===== src/rtl/datapath.sv =====
// Single-bus 32-bit CPU datapath: general registers R2/R4/R5/R6, PC, IR,
// MAR, MDR, Y, a double-width Z result register and a combinational ALU.
// Every transfer goes over one shared bus, which is exported for observation.
module datapath #(
  parameter int WIDTH = 32
) (
  input  logic             Clock,
  input  logic             Clear,
  input  logic [WIDTH-1:0] MData_In,
  input  logic             Read,
  input  logic [4:0]       CONTROL,
  input  logic             IncPC,
  input  logic             PC_Out,
  input  logic             ZHI_Out,
  input  logic             ZLO_Out,
  input  logic             MDR_Out,
  input  logic             R2_Out,
  input  logic             R4_Out,
  input  logic             PC_In,
  input  logic             IR_In,
  input  logic             MAR_In,
  input  logic             MDR_In,
  input  logic             Y_In,
  input  logic             Z_In,
  input  logic             R2_In,
  input  logic             R4_In,
  input  logic             R5_In,
  input  logic             R6_In,
  output logic [WIDTH-1:0] BusMux_Out
);

  localparam logic [4:0] OP_ADD = 5'b00000;
  localparam logic [4:0] OP_SUB = 5'b00001;
  localparam logic [4:0] OP_MUL = 5'b00010;
  localparam logic [4:0] OP_AND = 5'b00011;
  localparam logic [4:0] OP_OR  = 5'b00100;
  localparam logic [4:0] OP_NEG = 5'b00101;
  localparam logic [4:0] OP_NOT = 5'b00110;

  logic [WIDTH-1:0]   r_r2, r_r4, r_r5, r_r6;
  logic [WIDTH-1:0]   r_pc, r_ir, r_mar, r_mdr, r_y;
  logic [2*WIDTH-1:0] r_z;

  logic [WIDTH-1:0]          w_bus;
  logic [WIDTH-1:0]          w_mdr_src;
  logic [2*WIDTH-1:0]        w_alu;
  logic signed [WIDTH-1:0]   w_a_s;
  logic signed [WIDTH-1:0]   w_b_s;
  logic signed [2*WIDTH-1:0] w_prod;
  logic                      w_unused;

  // Shared bus: fixed priority so simultaneous strobes still resolve deterministically
  always_comb begin
    w_bus = '0;
    if (PC_Out)       w_bus = r_pc;
    else if (ZHI_Out) w_bus = r_z[2*WIDTH-1:WIDTH];
    else if (ZLO_Out) w_bus = r_z[WIDTH-1:0];
    else if (MDR_Out) w_bus = r_mdr;
    else if (R2_Out)  w_bus = r_r2;
    else if (R4_Out)  w_bus = r_r4;
  end

  assign BusMux_Out = w_bus;
  assign w_mdr_src  = Read ? MData_In : w_bus;

  // Operands are sign-extended explicitly so the product is a true signed 2W-bit result
  assign w_a_s  = r_y;
  assign w_b_s  = w_bus;
  assign w_prod = $signed({{WIDTH{w_a_s[WIDTH-1]}}, w_a_s}) *
                  $signed({{WIDTH{w_b_s[WIDTH-1]}}, w_b_s});

  // ALU: A = Y, B = bus; IncPC overrides the opcode, single-width ops zero the high half
  always_comb begin
    w_alu = '0;
    if (IncPC) begin
      w_alu = {{WIDTH{1'b0}}, w_bus + WIDTH'(1)};
    end else begin
      case (CONTROL)
        OP_ADD:  w_alu = {{WIDTH{1'b0}}, r_y + w_bus};
        OP_SUB:  w_alu = {{WIDTH{1'b0}}, r_y - w_bus};
        OP_MUL:  w_alu = w_prod;
        OP_AND:  w_alu = {{WIDTH{1'b0}}, r_y & w_bus};
        OP_OR:   w_alu = {{WIDTH{1'b0}}, r_y | w_bus};
        OP_NEG:  w_alu = {{WIDTH{1'b0}}, WIDTH'(0) - w_bus};
        OP_NOT:  w_alu = {{WIDTH{1'b0}}, ~w_bus};
        default: w_alu = '0;
      endcase
    end
  end

  // Register file: each register captures its source on its load strobe, all clear on Clear
  always_ff @(posedge Clock or negedge Clear) begin
    if (!Clear) begin
      r_r2  <= '0;
      r_r4  <= '0;
      r_r5  <= '0;
      r_r6  <= '0;
      r_pc  <= '0;
      r_ir  <= '0;
      r_mar <= '0;
      r_mdr <= '0;
      r_y   <= '0;
      r_z   <= '0;
    end else begin
      if (R2_In)  r_r2  <= w_bus;
      if (R4_In)  r_r4  <= w_bus;
      if (R5_In)  r_r5  <= w_bus;
      if (R6_In)  r_r6  <= w_bus;
      if (PC_In)  r_pc  <= w_bus;
      if (IR_In)  r_ir  <= w_bus;
      if (MAR_In) r_mar <= w_bus;
      if (MDR_In) r_mdr <= w_mdr_src;
      if (Y_In)   r_y   <= w_bus;
      if (Z_In)   r_z   <= w_alu;
    end
  end

  // IR, MAR, R5 and R6 have no bus driver yet; they are kept for observation and later decode
  assign w_unused = ^{r_ir, r_mar, r_r5, r_r6};

endmodule


===== config.mk =====
export PLATFORM = ihp-sg13g2
export DESIGN_NAME = datapath
export DESIGN_NICKNAME = d
export VERILOG_FILES = /design/src/rtl/datapath.sv
export SDC_FILE = /design/constraint.sdc
export NUM_CORES = 2
export LEC_CHECK = 0
export ABC_AREA = 1
export BUFFER_PORTS_ARGS = -buffer_cell sg13g2_buf_4
export CAP_MARGIN = 10
export CORE_MARGIN = 20
export CORE_UTILIZATION = 45
export CTS_CLUSTER_SIZE = 8
export DETAILED_ROUTE_END_ITERATION = 10
export PLACE_DENSITY_LB_ADDON = 0.15
export SYNTH_ARGS = -nofsm -noshare
export SYNTH_HDL_FRONTEND = slang
export SYNTH_SLANG_ARGS = --single-unit

===== constraint.sdc =====
create_clock -name Clock -period 5.45 [get_ports Clock]
set_input_delay 0.545 -clock Clock [delete_from_list [all_inputs] [get_ports Clock]]
set_output_delay 0.545 -clock Clock [all_outputs]
set_load 0.005 [all_outputs]

==> results by group <==
Logic synthesis
  • Sequential share of the synthesized area: about a tenth
  • Ys flop type: dfrbpq_1
  • Synth Cell Area: 103,500 um2
  • Syn nets: around 9,400
  • Synth Instances: roughly 9,300
  • Yosys top cell by area: xor2_1
  • Most frequent cells after synthesis: xor2_1 (1,443), nand2_1 (1,282), nor2_1 (1,158)
  • Top cells by area, synth: xor2_1 (20%), dfrbpq_1 (11%), xnor2_1 (9.4%), nand2_1 (9.0%), nor2_1 (8.1%)
  • Top-count cell post-synth: xor2_1
  • Synth cell types: 36
  • Yosys reg bits: 224
  • Yosys top cell area share: approximately a fifth
  • Avg Inst Size Synth: between 10 and 15 um2
  • Synth warn: 1

Drt
  • DR pass1 iterations: 5
  • Antenna Violating Nets Remaining: 0
  • Vias per cell: about 5.6
  • Routed WL per cell: 25.10 um
  • Final wirelength: 341,400 um
  • Metal4 wire len: between 30,000 and 40,000 um
  • Via count: 75,720
  • Metal3 Wirelength: about 140,000 um
  • DRT Metal2 WL: 163,500 um
  • Iter 0 DRT Violations: roughly 5,300
  • Residual DRC: 0

Placement
  • Half-perimeter wire length after placement: between 200,000 and 300,000 um
  • GP Congestion: 0.5809
  • Port Buffers: 84

Setup path
  • CP most frequent cell: nand2_2
  • CP max-delay cell: nand3_1
  • Critical path type: input port to flop
  • Critical Path End Type: flop
  • Worst-path maximum fanout: 6
  • CP arrival: 6.28 ns
  • CP Launch Type: input port
  • Critical Path RT: ~5.6 ns
  • Critical Path Max Stage Delay: around 0.15 ns

Clock network
  • CTS Buf Count: 33
  • CTS Hold Bufs: 0
  • Skew-Pair Late Insertion Delay: approximately 0.26 ns
  • Worst-path clk slew: approximately 0.030 ns
  • CTS H-tree lvls: 2
  • Deepest clock path buffer count: 3
  • Root Driver: buf_16
  • # clock sinks: between 200 and 250
  • TritonCTS clock tree: done

Die
  • Core region area: approximately 230,000 um2
  • Row Count: 126
  • Die Area: approximately 270,000 um2
  • Die Span Y: 519.7 um
  • Tap Count: 0
  • Die width: roughly 520 um
  • Initial Utilization: 45.34%
  • Ports: between 80 and 90

Cells and area
  • Synth-to-Final Area Change: 33.14%
  • Layout cell share with drive strength beyond 1: ~9.0%
  • Nets: 13,660
  • Number of diodes: 0

Flow run
  • Max_cap viols: 0

STA
  • Setup clock skew after layout: 0.01291 ns
  • Tcrit/Tclk final: 112.8%
  • Min Clock Period, post-route: 6.148 ns
  • Final setup viols: 34
  • Max-slew violation count: 0
  • Relative slew slack: approximately four fifths
  • Final hold violations: 0
  • Setup WS post-layout: -0.6980 ns
  • Achievable frequency: approximately 160 MHz
  • Unrepaired setup endpoints after global routing: true
  • Worst Tran Pin Value: 0.5009 ns
  • Worst hold margin: around 0.30 ns
  • Max-fanout violation count: 0

Outcome
  • Failing checks: negative setup slack
  • Status: finished with violations

GRT
  • All-Layer GR Usage: 15.64%
  • Vias in the first global route: around 70,000
  • Initial antenna violation count: 0
  • First-pass GRT wire length: about 500,000 um
  • Pin count of the biggest net entering global routing: 9
  • Total congestion overflow: 0

Hold path
  • Hold Crit Class: flop to flop
-- cell type report --
class	instances	area [um2]
Fill cell	13630	90530
Inverter	635	3694
Clock buffer	33	1497
Sequential cell	224	10970
Multi-Input combinational cell	7943	82890
Timing Repair Buffer	4764	38800
-- routing by layer --
metal	vias up	GRT usage (%)	share of wire, %
Metal3	3831	23.61	41
Metal2	33560	38.28	48
Metal1	38220	-	-
Metal4	114	2.233	11
Metal5	-	0.06075	0.37
-- metrics by stage --
stage | area, um2 | instances | util [%] | setup TNS (ns) | setup slack [ns]
3_3_place_gp | 131100 | 13040 | 57.39 | -16.76 | -0.7859
6_report | 137900 | 13600 | 60.36 | -15.63 | -0.6980
2_1_floorplan | 103600 | 9345 | - | -0.09665 | -0.06051
3_5_place_dp | 131100 | 13040 | 57.39 | -20.73 | -0.8929
5_1_grt | 137900 | 13600 | 60.36 | -31.04 | -1.135
4_1_cts | 136400 | 13490 | 59.73 | -8.296 | -0.3933
-- flip-flops by register name, indices dropped and copies added, names as in the netlist --
name	flops
r_mdr	32
r_z	64
r_y	32
r_r4	32
r_pc	32
r_r2	32
-- timing repair --
item	CTS	global route
gates resized for setup	157	145
pin swaps	220	183
setup buffers	421	223
endpoints found under the setup margin	32	43
gates cloned	0	0
-- critical path, delay by kind of cell --
kind            cells  cell delay (ns)
buf+inv            25             1.99
compound gates      5             0.37
simple gates       43             3.21
xor+xnor            1             0.10
-- final timing paths --
kind / startpoint / endpoint / slack (ns) / depth (start not counted)
setup / recovery: R2_Out / r_z[34] / -0.70 / 74
hold / removal: r_z[5] / r_z[5] / 0.30 / 2
setup reg to reg: r_r4[4] / r_z[17] / -0.49 / 59
hold reg to reg: r_z[5] / r_z[5] / 0.30 / 2
max in group asynchronous: Clear / r_y[5] / 3.70 / 6
min in group asynchronous: Clear / r_mdr[14] / 0.50 / 1
-- cells in the final DEF (no fill, tap or decap), drive strengths merged --
cell type     n
a21o        436
a21oi       816
a221oi       39
a22oi       102
and2        345
buf        4797
dfrbpq      224
inv         635
nand2      1577
nand2b      257
nand3       378
nand3b       30
nand4        19
nor2       1203
nor2b       235
nor3         47
o21ai       335
or2          11
xnor2       670
xor2       1443
-- logic make-up (layout without fill, tap and decap cells) --
group	count (synthesis)	in the layout	synth area share, %
AND/OR/NAND/NOR	4102	4102	32.56
XOR/XNOR	2113	2113	29.62
AO/OA/AOI/OAI	1728	1728	17.29
buffers and inverters	1178	5432	9.931
flip-flops	224	224	10.60
Power is left out: the tool's default activity adds up to more than one toggle a clock period on the data nets, which glitch-free logic cannot reach.
